`src/rtl/rf_write_arbiter_if.sv`:
```
// Handshake, register-file write port and pending-query signals of rf_write_arbiter.
// master is the requester/hazard side; slave is the arbiter.
interface rf_write_arbiter_if #(
    parameter int unsigned DATA_W = 32,
    parameter int unsigned ADDR_W = 5
);
    logic              a_valid;
    logic              a_ready;
    logic [ADDR_W-1:0] a_addr;
    logic [DATA_W-1:0] a_data;
    logic              b_valid;
    logic              b_ready;
    logic [ADDR_W-1:0] b_addr;
    logic [DATA_W-1:0] b_data;
    logic              wr_en;
    logic [ADDR_W-1:0] wr_addr;
    logic [DATA_W-1:0] wr_data;
    logic [ADDR_W-1:0] q_addr;
    logic              q_pending;

    modport master (
        output a_valid, a_addr, a_data, b_valid, b_addr, b_data, q_addr,
        input  a_ready, b_ready, wr_en, wr_addr, wr_data, q_pending
    );

    modport slave (
        input  a_valid, a_addr, a_data, b_valid, b_addr, b_data, q_addr,
        output a_ready, b_ready, wr_en, wr_addr, wr_data, q_pending
    );
endinterface

```
`src/rtl/rf_write_arbiter.sv`:
```
// Two-source register-file write arbiter: one-entry buffer per source, round-robin
// grant onto a registered write port, plus a combinational pending-write query.
module rf_write_arbiter #(
    parameter int unsigned DATA_W = 32,
    parameter int unsigned ADDR_W = 5
) (
    input logic                clk,
    input logic                rst_n,
    rf_write_arbiter_if.slave  bus
);
    typedef enum logic {GrantA, GrantB} grant_e;

    grant_e            last_grant_q, last_grant_d;
    logic              buf_a_valid_q, buf_a_valid_d;
    logic [ADDR_W-1:0] buf_a_addr_q, buf_a_addr_d;
    logic [DATA_W-1:0] buf_a_data_q, buf_a_data_d;
    logic              buf_b_valid_q, buf_b_valid_d;
    logic [ADDR_W-1:0] buf_b_addr_q, buf_b_addr_d;
    logic [DATA_W-1:0] buf_b_data_q, buf_b_data_d;
    logic              wr_en_q, wr_en_d;
    logic [ADDR_W-1:0] wr_addr_q, wr_addr_d;
    logic [DATA_W-1:0] wr_data_q, wr_data_d;

    logic grant_a, grant_b;
    logic a_ready, b_ready;
    logic accept_a, accept_b;

    // Under contention the source that did not win last time goes first.
    assign grant_a = buf_a_valid_q & (~buf_b_valid_q | (last_grant_q == GrantB));
    assign grant_b = buf_b_valid_q & ~grant_a;

    assign a_ready = ~buf_a_valid_q | grant_a;
    assign b_ready = ~buf_b_valid_q | grant_b;

    // Writes to register 0 complete the handshake but are dropped.
    assign accept_a = bus.a_valid & a_ready & (bus.a_addr != '0);
    assign accept_b = bus.b_valid & b_ready & (bus.b_addr != '0);

    always_comb begin
        buf_a_valid_d = buf_a_valid_q;
        buf_a_addr_d  = buf_a_addr_q;
        buf_a_data_d  = buf_a_data_q;
        buf_b_valid_d = buf_b_valid_q;
        buf_b_addr_d  = buf_b_addr_q;
        buf_b_data_d  = buf_b_data_q;
        wr_en_d       = grant_a | grant_b;
        wr_addr_d     = wr_addr_q;
        wr_data_d     = wr_data_q;
        last_grant_d  = last_grant_q;

        if (grant_a) begin
            buf_a_valid_d = 1'b0;
            wr_addr_d     = buf_a_addr_q;
            wr_data_d     = buf_a_data_q;
            last_grant_d  = GrantA;
        end else if (grant_b) begin
            buf_b_valid_d = 1'b0;
            wr_addr_d     = buf_b_addr_q;
            wr_data_d     = buf_b_data_q;
            last_grant_d  = GrantB;
        end

        // A new accept overrides the drain, giving same-cycle refill.
        if (accept_a) begin
            buf_a_valid_d = 1'b1;
            buf_a_addr_d  = bus.a_addr;
            buf_a_data_d  = bus.a_data;
        end
        if (accept_b) begin
            buf_b_valid_d = 1'b1;
            buf_b_addr_d  = bus.b_addr;
            buf_b_data_d  = bus.b_data;
        end
    end

    always_ff @(posedge clk or negedge rst_n) begin
        if (!rst_n) begin
            last_grant_q  <= GrantB;
            buf_a_valid_q <= 1'b0;
            buf_a_addr_q  <= '0;
            buf_a_data_q  <= '0;
            buf_b_valid_q <= 1'b0;
            buf_b_addr_q  <= '0;
            buf_b_data_q  <= '0;
            wr_en_q       <= 1'b0;
            wr_addr_q     <= '0;
            wr_data_q     <= '0;
        end else begin
            last_grant_q  <= last_grant_d;
            buf_a_valid_q <= buf_a_valid_d;
            buf_a_addr_q  <= buf_a_addr_d;
            buf_a_data_q  <= buf_a_data_d;
            buf_b_valid_q <= buf_b_valid_d;
            buf_b_addr_q  <= buf_b_addr_d;
            buf_b_data_q  <= buf_b_data_d;
            wr_en_q       <= wr_en_d;
            wr_addr_q     <= wr_addr_d;
            wr_data_q     <= wr_data_d;
        end
    end

    assign bus.a_ready   = a_ready;
    assign bus.b_ready   = b_ready;
    assign bus.wr_en     = wr_en_q;
    assign bus.wr_addr   = wr_addr_q;
    assign bus.wr_data   = wr_data_q;
    assign bus.q_pending = (bus.q_addr != '0) &
                           ((buf_a_valid_q & (buf_a_addr_q == bus.q_addr)) |
                            (buf_b_valid_q & (buf_b_addr_q == bus.q_addr)) |
                            (wr_en_q & (wr_addr_q == bus.q_addr)));
endmodule

```
`src/flat_wrapper.sv`:
```
// flat-port wrapper written by rule: the top's interface ports become plain ports
module rf_write_arbiter_flat 
#(
    parameter int unsigned DATA_W = 32,
    parameter int unsigned ADDR_W = 5
)
  (clk, rst_n, bus_a_valid, bus_a_addr, bus_a_data, bus_b_valid, bus_b_addr, bus_b_data, bus_q_addr, bus_a_ready, bus_b_ready, bus_wr_en, bus_wr_addr, bus_wr_data, bus_q_pending);
  rf_write_arbiter_if #(.DATA_W(DATA_W), .ADDR_W(ADDR_W)) bus_i ();
  input logic clk;
  input logic rst_n;
  input wire logic [$bits(bus_i.a_valid)-1:0] bus_a_valid;
  input wire logic [$bits(bus_i.a_addr)-1:0] bus_a_addr;
  input wire logic [$bits(bus_i.a_data)-1:0] bus_a_data;
  input wire logic [$bits(bus_i.b_valid)-1:0] bus_b_valid;
  input wire logic [$bits(bus_i.b_addr)-1:0] bus_b_addr;
  input wire logic [$bits(bus_i.b_data)-1:0] bus_b_data;
  input wire logic [$bits(bus_i.q_addr)-1:0] bus_q_addr;
  output wire logic [$bits(bus_i.a_ready)-1:0] bus_a_ready;
  output wire logic [$bits(bus_i.b_ready)-1:0] bus_b_ready;
  output wire logic [$bits(bus_i.wr_en)-1:0] bus_wr_en;
  output wire logic [$bits(bus_i.wr_addr)-1:0] bus_wr_addr;
  output wire logic [$bits(bus_i.wr_data)-1:0] bus_wr_data;
  output wire logic [$bits(bus_i.q_pending)-1:0] bus_q_pending;
  assign bus_i.a_valid = bus_a_valid;
  assign bus_i.a_addr = bus_a_addr;
  assign bus_i.a_data = bus_a_data;
  assign bus_i.b_valid = bus_b_valid;
  assign bus_i.b_addr = bus_b_addr;
  assign bus_i.b_data = bus_b_data;
  assign bus_i.q_addr = bus_q_addr;
  assign bus_a_ready = bus_i.a_ready;
  assign bus_b_ready = bus_i.b_ready;
  assign bus_wr_en = bus_i.wr_en;
  assign bus_wr_addr = bus_i.wr_addr;
  assign bus_wr_data = bus_i.wr_data;
  assign bus_q_pending = bus_i.q_pending;
  rf_write_arbiter #(.DATA_W(DATA_W), .ADDR_W(ADDR_W)) u_core (.clk(clk), .rst_n(rst_n), .bus(bus_i));
endmodule
```
`config.mk`:
```
export PLATFORM = ihp-sg13g2
export DESIGN_NAME = rf_write_arbiter_flat
export DESIGN_NICKNAME = d
export VERILOG_FILES = /design/src/rtl/rf_write_arbiter_if.sv /design/src/rtl/rf_write_arbiter.sv /design/src/flat_wrapper.sv
export SDC_FILE = /design/constraint.sdc
export NUM_CORES = 1
export LEC_CHECK = 0
export ABC_CLOCK_PERIOD_IN_PS = 1750
export BUFFER_PORTS_ARGS = -buffer_cell sg13g2_buf_2
export CAP_MARGIN = 20
export CELL_PAD_IN_SITES_DETAIL_PLACEMENT = 1
export CELL_PAD_IN_SITES_GLOBAL_PLACEMENT = 1
export CORE_UTILIZATION = 40
export CTS_BUF_LIST = sg13g2_buf_16
export DETAILED_ROUTE_END_ITERATION = 7
export HOLD_SLACK_MARGIN = 0.15
export PLACE_DENSITY = 0.74
export REMOVE_ABC_BUFFERS = 1
export SLEW_MARGIN = 25
export SYNTH_ARGS = -nofsm -noshare
export SYNTH_HDL_FRONTEND = slang
export SYNTH_SLANG_ARGS = --single-unit
```
`constraint.sdc`:
```
create_clock -name clk -period 1.75 [get_ports clk]
set_clock_uncertainty 0.1 [all_clocks]
set_input_delay 0.0875 -clock clk [delete_from_list [all_inputs] [get_ports clk]]
set_output_delay 0.0875 -clock clk [all_outputs]
set_load 0.005 [all_outputs]
```
# Yosys cells after proc, flatten, opt, wreduce, memory -nomap -nowiden

Index checks and enable logic that the tools add are counted.

Register bits: 115
Input bits: 83
Output and inout bits: 41
Word-level logic and storage cells: 51

Reductions and logical operators: 7
Bitwise logic cells: 19
Multiplexer cells: 11
Equality and inequality tests: 4

Operators with widths:

| cell                                 | number |
|---|---|
| 2-to-1 mux 32 bit                    | 2 |
| equality test 5 bit                  | 3 |
| nonzero test 5 bit                   | 3 |
| AND 1 bit                            | 10 |
| 2-to-1 mux 5 bit                     | 2 |
| 2-to-1 mux 1 bit                     | 7 |
| bitwise OR 1 bit                     | 6 |
| nonzero test 2 bit                   | 3 |
| NOT 1 bit                            | 3 |
| != test 2 bit, second input constant | 1 |
| AND reduction 2 bit                  | 1 |

# Depth between registers and ports, before layout

Gate-level depths: netlist of run 1.

Word-level depth: 10
Mapped depth: 7
Mapped depth without buffers: 5

# Worst setup path before layout of run 1

Ideal clock, no wire load.

Path type: register to register
Start: register u_core.buf_b_valid_q
End: register u_core.buf_a_data_q[13]
Buffers on the path: 2
Setup slack: 0.652 ns
Clock period less this slack: 1.098 ns
Required time: 1.528 ns
Cell stages (with the launch flop): 8
Arrival: 0.876 ns
Library setup time: 0.122 ns
Cell sequence: dfrbpq_1 -> and3_1 -> inv_1 -> nand2_1 -> a21oi_2 -> buf_8 -> buf_8 -> mux2_1

Longest elaborated chain between the ends: 6

RTL lines:

| what                     | line                   | text |
|---|---|---|
| start: declaration       | rf_write_arbiter.sv:17 | `logic buf_b_valid_q, buf_b_valid_d;` |
| start signal: assignment | rf_write_arbiter.sv:93 | `buf_b_valid_q <= buf_b_valid_d;` |
| NOT 1 bit                | rf_write_arbiter.sv:29 | `assign grant_a = buf_a_valid_q & (~buf_b_valid_q \| (last_grant_q == GrantB));` |
| bitwise OR 1 bit         | rf_write_arbiter.sv:29 |  |
| AND 1 bit                | rf_write_arbiter.sv:29 |  |
| bitwise OR 1 bit         | rf_write_arbiter.sv:32 | `assign a_ready = ~buf_a_valid_q \| grant_a;` |
| named net bus_a_ready    | flat_wrapper.sv:18     | `output wire logic [$bits(bus_i.a_ready)-1:0] bus_a_ready;` |
| AND 1 bit (2 in a row)   | rf_write_arbiter.sv:36 | `assign accept_a = bus.a_valid & a_ready & (bus.a_addr != '0);` |
| end signal: assignment   | rf_write_arbiter.sv:92 | `buf_a_data_q <= buf_a_data_d;` |
| end: declaration         | rf_write_arbiter.sv:16 | `logic [DATA_W-1:0] buf_a_data_q, buf_a_data_d;` |

The timed path passes the listed nets, and every way through them passes these cells.
A chain may end at the register's enable or synchronous reset.

# Final worst setup path of run 1

Start: register u_core.buf_b_valid_q
End: register u_core.buf_a_addr_q[1]

Longest elaborated chain between the ends: 6

RTL lines:

| what                   | line                   | text |
|---|---|---|
| NOT 1 bit              | rf_write_arbiter.sv:29 |  |
| bitwise OR 1 bit       | rf_write_arbiter.sv:29 |  |
| AND 1 bit              | rf_write_arbiter.sv:29 |  |
| bitwise OR 1 bit       | rf_write_arbiter.sv:32 |  |
| AND 1 bit (2 in a row) | rf_write_arbiter.sv:36 |  |
| end signal: assignment | rf_write_arbiter.sv:91 | `buf_a_addr_q <= buf_a_addr_d;` |
| end: declaration       | rf_write_arbiter.sv:15 | `logic [ADDR_W-1:0] buf_a_addr_q, buf_a_addr_d;` |

Every way passes these cells.

==> out/metrics.cfg, run 1 <==
[floorplanning]
row_count=38
start_util=0.4128
dieArea_um2=33420
core-area_um2=21170
num_io_pins=124
dieHeight_um=182.8
n_tap_cell=0
die_w_um=182.8

[critical_path]
r2r-start=u_core.buf_b_valid_q
end_kind=flip-flop
cp-start-kind=flip-flop
setup.worst_path.start=u_core.buf_b_valid_q
cp_data_required_time_ps=1810
crit_fanout=8
cp.arrival_ps=1750
criticalPathCategory=reg -> reg

[clock_network]
cts_tree=built
cts_buffers=49
clkSinkCount=115
ctsRootBufferMaster=buf_16
clk_pin_slew_ps=20
insertion_delay_ps=280
ctsResizeCount=0
clk_path_buf_depth=3
cts_setup_buffers=0
htreeDepth=5

[power]
power.switching_mw=2.595
clkPwrFrac=0.428
powerDensity_nw_per_um2=923.8
p_int_mw=9.946
peakVddDrop_mv=5.911
power.leakage_nw=565.4
combPwrFrac=0.154
seqPwrFrac=0.418
p_sw_frac=0.2069

[status]
outcome=complete, but fails checks
violations=max-fanout violations

[drt]
antenna_left=0
drc=0
drt-vias-per-instance=5.801
wl_um=21250
drtPass1Iterations=4
initialDrtViolationCount=204
avgRoutedWirePerCell_um=32.10
num_vias=3840

[synthesis]
syn_area_um2=8738
synthCells=365
ys_warn_count=1
ys_types=22
synth.avg_cell_area_um2=23.94
ys_seq_area_frac=0.6448
ys_seq_elements=115

[cells_and_area]
drive_gt1_frac=0.2810
instances_no_fill=662
syn_to_final_growth_pct=55.38
nFillCells=1149
layout_common_cells=129 x buf_2, 115 x dfrbpq_1, 83 x dlygate4sd3_1
layout.nets=734
final_common_cell=buf_2
final_cell_area_um2=13580
diodes=0

[grt]
grt_max_degree=17
busiest_layer=Metal2
metal4_usage=0.0002687
grt_pass1_wl_um=32560
grt_pass1_vias=4310
grt_usage=0.08681
grt_overflow_total=0
grt_use_metal3=0.1280
use_metal2=0.2306
antenna_found_initial=0

[sta]
final_max_slew_viol_count=0
final_hold_viol_count=0
worstMarginPinSlew_ps=305.3
rsz0062_at_grt=false
setup-violations-final=0
slew_headroom=0.8782
finalCriticalPeriod_ps=1686
drv_fanout=1
fin_crit_sh=0.9634
setup_slack_ps=63.97
fmax_mhz=593.1

[place]
post_dp_cell_area_um2=9928
dp.cells=517
io_buffers=123
place_worst_setup_slack_ps=271.6
gp_congestion=0.5049
hpwlAfterDp_um=13810

[hold_path]
hp-class=reg -> reg
hold_path.startpoint=u_core.buf_b_data_q[8]

[run]
maxCapViolations=0

## metrics by stage
| step | utilization | power (mW) | hold WS, ps | TNS (ps) |
|---|---|---|---|---|
| finish | 0.6414 | 12.54 | 193.0 | 0 |
| CTS | 0.6414 | 12.55 | 195.5 | 0 |
| floorplan | - | 6.074 | 84.51 | -1628 |
| detailed placement | 0.4691 | 6.979 | 177.9 | 0 |
| global route | 0.6414 | 13.00 | 211.2 | 0 |
| global placement | 0.4691 | 6.904 | 177.5 | 0 |
## worst max-delay path, cell delays in order (launching register included)
cell	delay [ps]
dfrbpq_1	260
and3_1	170
inv_1	70
nand3_1	120
dlygate4sd3_1	420
o21ai_1	40
dlygate4sd3_1	380
## cell families (layout without fill, tap and decap cells)
kind of cell,Yosys count,after routing,share of synthesized area
xor+xnor,15,15,0.02492
flops,115,115,0.6448
compound gates,81,81,0.09350
simple gates,19,19,0.02139
buf+inv,62,359,0.06376
mux,73,73,0.1516
## flip-flops by register name (all words and copies together) (netlist names)
signal / flops
u_core.bus.wr_data: 32
u_core.buf_b_data_q: 32
u_core.buf_a_data_q: 32
u_core.bus.wr_en: 1
u_core.buf_b_addr_q: 5
u_core.last_grant_q: 1
u_core.buf_b_valid_q: 1
u_core.bus.wr_addr: 5
u_core.buf_a_addr_q: 5
u_core.buf_a_valid_q: 1
## Yosys cell counts (all sizes together)
master / number / share of area
nor2: 2 / 0.0017
buf: 20 / 0.038
o21ai: 40 / 0.042
a21oi: 4 / 0.0060
mux2: 73 / 0.15
inv: 42 / 0.026
dfrbpq: 115 / 0.64
nand2: 3 / 0.0025
nand2b: 1 / 0.0010
and3: 1 / 0.0015
a22oi: 37 / 0.046
xor2: 12 / 0.020
or2: 1 / 0.0010
nand3: 2 / 0.0021
xnor2: 3 / 0.0050
nor4: 5 / 0.0062
or4: 1 / 0.0017
nand4: 3 / 0.0037
## area by class of cell
type	count	area [um^2]	share of cell area
clock inverters	13	70.76	0.005212
repair buffers	255	2874	0.2117
clock buffers	49	2223	0.1637
multi-input cells	188	2547	0.1876
flip-flops and latches	115	5634	0.4149
inverters	42	228.6	0.01684
## path summary, 6_finish.rpt
| kind | end | slack [ps] | cells after the start |
|---|---|---|---|
| setup / recovery | u_core.buf_a_addr_q[1] | 60 | 6 |
| hold / removal | u_core.bus.wr_data[8] | 190 | 2 |
| setup reg to reg | u_core.buf_a_addr_q[1] | 60 | 6 |
| hold reg to reg | u_core.bus.wr_data[8] | 190 | 2 |
| max in group asynchronous | u_core.buf_a_data_q[19] | 670 | 4 |
| min in group asynchronous | u_core.bus.wr_data[2] | 420 | 3 |
## per-layer routing
layer   part of all wire  routed length [um]  vias to the layer above
Metal5                 0                   0                        -
Metal1                 -                   -                     1968
Metal3              0.42                8912                       51
Metal4             0.012                 261                        0
Metal2              0.57               12080                     1821
## repair_timing
action                                  in CTS  in global routing
endpoints found under the hold margin       85                  0
endpoints found under the setup margin       0                  0
hold buffers                                83                  0
## power groups by stage
stage / Combinational, mW / Sequential, mW / Clock (mW)
2_1_floorplan: 0.949 / 5.12 / 0
3_3_place_gp: 1.67 / 5.23 / 0
3_5_place_dp: 1.72 / 5.26 / 0
4_1_cts: 1.92 / 5.25 / 5.38
5_1_grt: 2.12 / 5.34 / 5.55
6_report: 1.93 / 5.25 / 5.36
Power figures use the tool's default switching activity.
==> run 2: changes to the inputs <==
--- a/config.mk
+++ b/config.mk
@@ -11,7 +11,7 @@
 export CELL_PAD_IN_SITES_DETAIL_PLACEMENT = 1
 export CELL_PAD_IN_SITES_GLOBAL_PLACEMENT = 1
 export CORE_UTILIZATION = 40
-export CTS_BUF_LIST = sg13g2_buf_16
+export CTS_BUF_LIST = sg13g2_buf_4 sg13g2_buf_8 sg13g2_buf_16
 export DETAILED_ROUTE_END_ITERATION = 7
 export HOLD_SLACK_MARGIN = 0.15
 export PLACE_DENSITY = 0.74
==> run 2 against run 1 <==
The run still ends with max-fanout violations unresolved. Design area is 4.1% lower. Critical path depth unchanged. Clock power down 30%. Combinational power grew 2%. Routed wire length is 5.2% lower. Die area did not move. Global-route usage fell by 0.37 points. Largest power group is now registers.
==> out/metrics.cfg, run 2 (synthesized netlist as in run 1, its figures left out) <==
[sta]
rsz0062_at_grt=false
final_hold_viol_count=0
worstMarginPinSlew_ps=273.2
fin_crit_sh=0.9403
final_max_slew_viol_count=0
finalCriticalPeriod_ps=1645
slew_headroom=0.8910
setup-violations-final=0
drv_fanout=1
fmax_mhz=607.7

[status]
violations=max-fanout violations
outcome=complete, but fails checks

[critical_path]
criticalPathCategory=reg -> reg
rr_worst_depth=6
cp.arrival_ps=1780
r2r-start=u_core.buf_b_valid_q
regToRegSetupSlack_ps=100
crit_family=buffers and inverters
critPathSlowestCell=dlygate4sd3_1
r2r_end=u_core.buf_a_addr_q[1]
cp_data_required_time_ps=1890
end_kind=flip-flop
crit_top_cell=dlygate4sd3_1
crit_buf_inv=3
cp-start-kind=flip-flop
crit_chain=and3_1, inv_1, nand3_1, dlygate4sd3_1, o21ai_1, dlygate4sd3_1
crit_fanout=8
slowest_delay_ps=420

[run]
maxCapViolations=0

[hold_path]
min_to=u_core.buf_b_data_q[5]
hp-class=in -> reg
min_path_cells=3
hold_path.startpoint=bus_b_data[5]

[cells_and_area]
instances_no_fill=673
layout.nets=745
layout_common_cells=128 x buf_2, 115 x dfrbpq_1, 92 x dlygate4sd3_1
nFillCells=1222
final_common_cell=buf_2
final_cell_area_um2=13030
syn_to_final_growth_pct=49.07
diodes=0
drive_gt1_frac=0.2764

[drt]
wl_metal2_um=11460
drtPass1Iterations=4
drc=0
antenna_left=0
metal4_length_um=124
num_vias=3757
drt-vias-per-instance=5.582
wl_um=20150
avgRoutedWirePerCell_um=29.94
wl_metal3_um=8563
initialDrtViolationCount=142

[floorplanning]
dieHeight_um=182.8
die_w_um=182.8
num_io_pins=124
n_tap_cell=0
row_count=38
start_util=0.4128
dieArea_um2=33420
core-area_um2=21170

[clock_network]
ctsRootBufferMaster=buf_8
clkSinkCount=115
insertion_delay_ps=360
htreeDepth=5
cts_buffers=49
clk_pin_slew_ps=30
cts_tree=built
clk_path_buf_depth=3

[grt]
grt_overflow_total=0
grt_pass1_vias=4295
grt_pass1_wl_um=31470
grt_usage=0.08314
antenna_found_initial=0
grt_max_degree=17

[power]
peakVddDrop_mv=10.28
power.leakage_nw=573.8
power_mw=10.98
powerDensity_nw_per_um2=843.2

[place]
dp.cells=517
gp_congestion=0.5049
post_dp_cell_area_um2=9928
hpwlAfterDp_um=13810
io_buffers=123

[run 2: final cells by class]
| cell class | instances | area (um^2) | share of cell area |
|---|---|---|---|
| Sequential cell | 115 | 5634 | 0.4325 |
| Timing Repair Buffer | 266 | 3041 | 0.2335 |
| Multi-Input combinational cell | 188 | 2547 | 0.1956 |
| Clock buffer | 49 | 1504 | 0.1155 |
| Inverter | 42 | 228.6 | 0.01755 |
| Clock inverter | 13 | 70.76 | 0.005433 |
[run 2: timing repair]
item,4_1_cts,5_1_grt
setup buffers,0,2
gates resized for setup,0,1
endpoints found under the hold margin,109,0
setup endpoints to repair,0,6
hold buffers,92,0
[run 2: how the worst max path moves through the flow]
stage | startpoint | end | slack [ps] | depth (start not counted)
final | u_core.buf_b_valid_q | u_core.buf_a_addr_q[1] | 100 | 6
after global routing | u_core.buf_b_valid_q | u_core.buf_a_data_q[1] | 20 | 7
after CTS | u_core.buf_b_valid_q | u_core.buf_a_data_q[1] | 90 | 7
after detailed placement | u_core.buf_a_valid_q | u_core.bus.wr_data[17] | 270 | 7
after global placement | u_core.buf_b_valid_q | u_core.buf_a_data_q[30] | 310 | 7
after floorplan | u_core.buf_b_valid_q | u_core.buf_b_addr_q[0] | -40 | 3
[run 2: where the power goes]
part	internal, mW	switching (mW)
clock network	2.72	1.05
logic	1.11	0.861
registers	4.83	0.404
total	8.67	2.31
[run 2: per-layer routing]
layer	global-route usage	part of all wire	up-vias
Metal5	0	0	-
Metal4	0	0.0062	0
Metal3	0.1255	0.43	26
Metal2	0.2174	0.57	1739
Metal1	-	-	1992
[run 2: stage by stage]
step | hold WS (ps) | setup slack (ps) | utilization | setup TNS, ps
after floorplan | 84.51 | -43.99 | - | -1628
after global placement | 177.5 | 309.2 | 0.4691 | 0
after detailed placement | 177.9 | 271.6 | 0.4691 | 0
after CTS | 152.5 | 86.83 | 0.6144 | 0
after global routing | 152.6 | 22.22 | 0.6154 | 0
final | 180.2 | 104.5 | 0.6154 | 0
[run 2: worst min-delay path: cells and delay by family]
| family | cells | cell delay (ps) |
|---|---|---|
| buffers and inverters | 2 | 410 |
| muxes | 1 | 80 |
==> run 3: changes to the inputs <==
--- a/config.mk
+++ b/config.mk
@@ -10,11 +10,13 @@
 export CAP_MARGIN = 20
 export CELL_PAD_IN_SITES_DETAIL_PLACEMENT = 1
 export CELL_PAD_IN_SITES_GLOBAL_PLACEMENT = 1
+export CORE_MARGIN = 22
 export CORE_UTILIZATION = 40
 export CTS_BUF_LIST = sg13g2_buf_4 sg13g2_buf_8 sg13g2_buf_16
 export DETAILED_ROUTE_END_ITERATION = 7
 export HOLD_SLACK_MARGIN = 0.15
 export PLACE_DENSITY = 0.74
+export RECOVER_POWER = 50
 export REMOVE_ABC_BUFFERS = 1
 export SLEW_MARGIN = 25
 export SYNTH_ARGS = -nofsm -noshare
==> run 3 against run 2 <==
Critical endpoint is now u_core.buf_a_addr_q[4]. Core utilization is 0.27 points lower. Combinational power is 2% lower. Critical path type unchanged. First-iteration DRC count increased by 17%. The flow still finishes with violations (max-fanout violations).
==> out/metrics.cfg, run 3 (synthesized netlist as in run 1, its figures left out) <==
[grt]
grt_overflow_total=0
grt_max_degree=17
antenna_found_initial=0
grt_usage=0.08285
grt_pass1_vias=4499
grt_pass1_wl_um=33740

[critical_path]
crit_chain=and3_1, inv_1, nand2_1, a21oi_2, buf_2, mux2_1, dlygate4sd3_1
end_kind=flip-flop
slowest_delay_ps=380
cp.arrival_ps=1750
criticalPathCategory=reg -> reg
critPathSlowestCell=dlygate4sd3_1
cp_data_required_time_ps=1900
crit_fanout=8
cp-start-kind=flip-flop

[cells_and_area]
syn_to_final_growth_pct=48.40
diodes=0
layout.nets=745
layout_common_cells=115 x dfrbpq_1, 93 x dlygate4sd3_1, 89 x buf_2
nFillCells=1225
drive_gt1_frac=0.2155
final_common_cell=dfrbpq_1

[sta]
setup_slack_ps=146.1
final_max_slew_viol_count=0
setup_tns_ps=0
final_hold_viol_count=0
finalCriticalPeriod_ps=1604
fin_crit_sh=0.9165
rsz0062_at_grt=false
worstMarginPinSlew_ps=293.0
drv_fanout=1
fmax_mhz=623.5
setup-violations-final=0
slew_headroom=0.8832

[drt]
drtPass1Iterations=4
antenna_left=0
drt-vias-per-instance=5.758
metal4_length_um=471
avgRoutedWirePerCell_um=32.65
wl_metal2_um=11850
drc=0
wl_metal3_um=9654
num_vias=3875
wl_um=21970
initialDrtViolationCount=166

[floorplanning]
die_w_um=191.8
dieArea_um2=36790
n_tap_cell=0
start_util=0.4128
row_count=38
core-area_um2=21170
dieHeight_um=191.8
num_io_pins=124

[place]
io_buffers=123
place_worst_setup_slack_ps=292.1
hpwlAfterDp_um=15020
gp_congestion=0.5485

[run]
maxCapViolations=0

[clock_network]
ctsRootBufferMaster=buf_8
cts_buffers=49
clk_path_buf_depth=3
ctsResizeCount=0
cts_tree=built
htreeDepth=5
clk_pin_slew_ps=30
insertion_delay_ps=370
cts_setup_buffers=0
clkSinkCount=115

[power]
power.leakage_nw=579.1
clkPwrFrac=0.348
combPwrFrac=0.176
peakVddDrop_mv=5.243
p_int_mw=8.592
p_sw_frac=0.2173
seqPwrFrac=0.476
power.switching_mw=2.386
powerDensity_nw_per_um2=846.7

[status]
outcome=complete, but fails checks
violations=max-fanout violations

[hold_path]
hp-class=in -> reg

run 3: changes by cell type in the layout (fill, tap and decap cells not counted), sizes merged:
cell	delta
dlygate4sd3	+1
buf	-1
run 3: timing repair:
action,CTS,global route
endpoints found under the hold margin,95,0
hold buffers,93,0
setup endpoints to repair,0,0
run 3: per-layer routing:
| metal | track usage | vias to the layer above | part of all wire |
|---|---|---|---|
| Metal3 | 0.1293 | 45 | 0.44 |
| Metal4 | 0.005264 | 0 | 0.021 |
| Metal5 | 0 | - | 0 |
| Metal2 | 0.2062 | 1844 | 0.54 |
| Metal1 | - | 1986 | - |
run 3: final cells by class:
cell class,count,area (um^2),area share
clock buffers,49,1504,0.1160
flip-flops and latches,115,5634,0.4344
repair buffers,266,2983,0.2300
multi-input cells,188,2547,0.1964
clock inverters,13,70.76,0.005457
inverters,42,228.6,0.01763
run 3: power groups by stage:
stage          clock, mW  sequential (mW)  combinational, mW
2_1_floorplan          0             5.12              0.949
3_3_place_gp           0             5.24               1.69
3_5_place_dp           0             5.26               1.75
4_1_cts             3.83             5.25               2.02
5_1_grt             3.98             5.32               2.15
6_report            3.82             5.23               1.93
run 3: worst max-delay path: cells and delay by family (launching register included):
kind	cells	cell delay, ps
buf+inv	3	620
simple gates	2	210
flops	1	250
compound gates	1	100
mux	1	190
run 3: through the flow:
step / hold slack [ps] / instances / util / total power [mW] / area, um^2
2_1_floorplan: 84.51 / 345 / - / 6.074 / 8410
3_3_place_gp: 176.0 / 518 / 0.4701 / 6.934 / 9950
3_5_place_dp: 178.1 / 518 / 0.4701 / 7.010 / 9950
4_1_cts: 154.9 / 673 / 0.6162 / 11.09 / 13040
5_1_grt: 155.9 / 673 / 0.6126 / 11.45 / 12970
6_report: 176.5 / 673 / 0.6126 / 10.98 / 12970
run 3: path summary, 6_finish.rpt:
kind / startpoint / to / slack, ps / depth (start not counted)
max: u_core.buf_b_valid_q / u_core.buf_a_addr_q[4] / 150 / 7
min: bus_b_data[15] / u_core.buf_b_data_q[15] / 180 / 3
max reg2reg: u_core.buf_b_valid_q / u_core.buf_a_addr_q[4] / 150 / 7
min reg2reg: u_core.buf_b_data_q[26] / u_core.bus.wr_data[26] / 200 / 2
max in group asynchronous: rst_n / u_core.buf_b_data_q[17] / 520 / 5
min in group asynchronous: rst_n / u_core.bus.wr_data[15] / 340 / 2
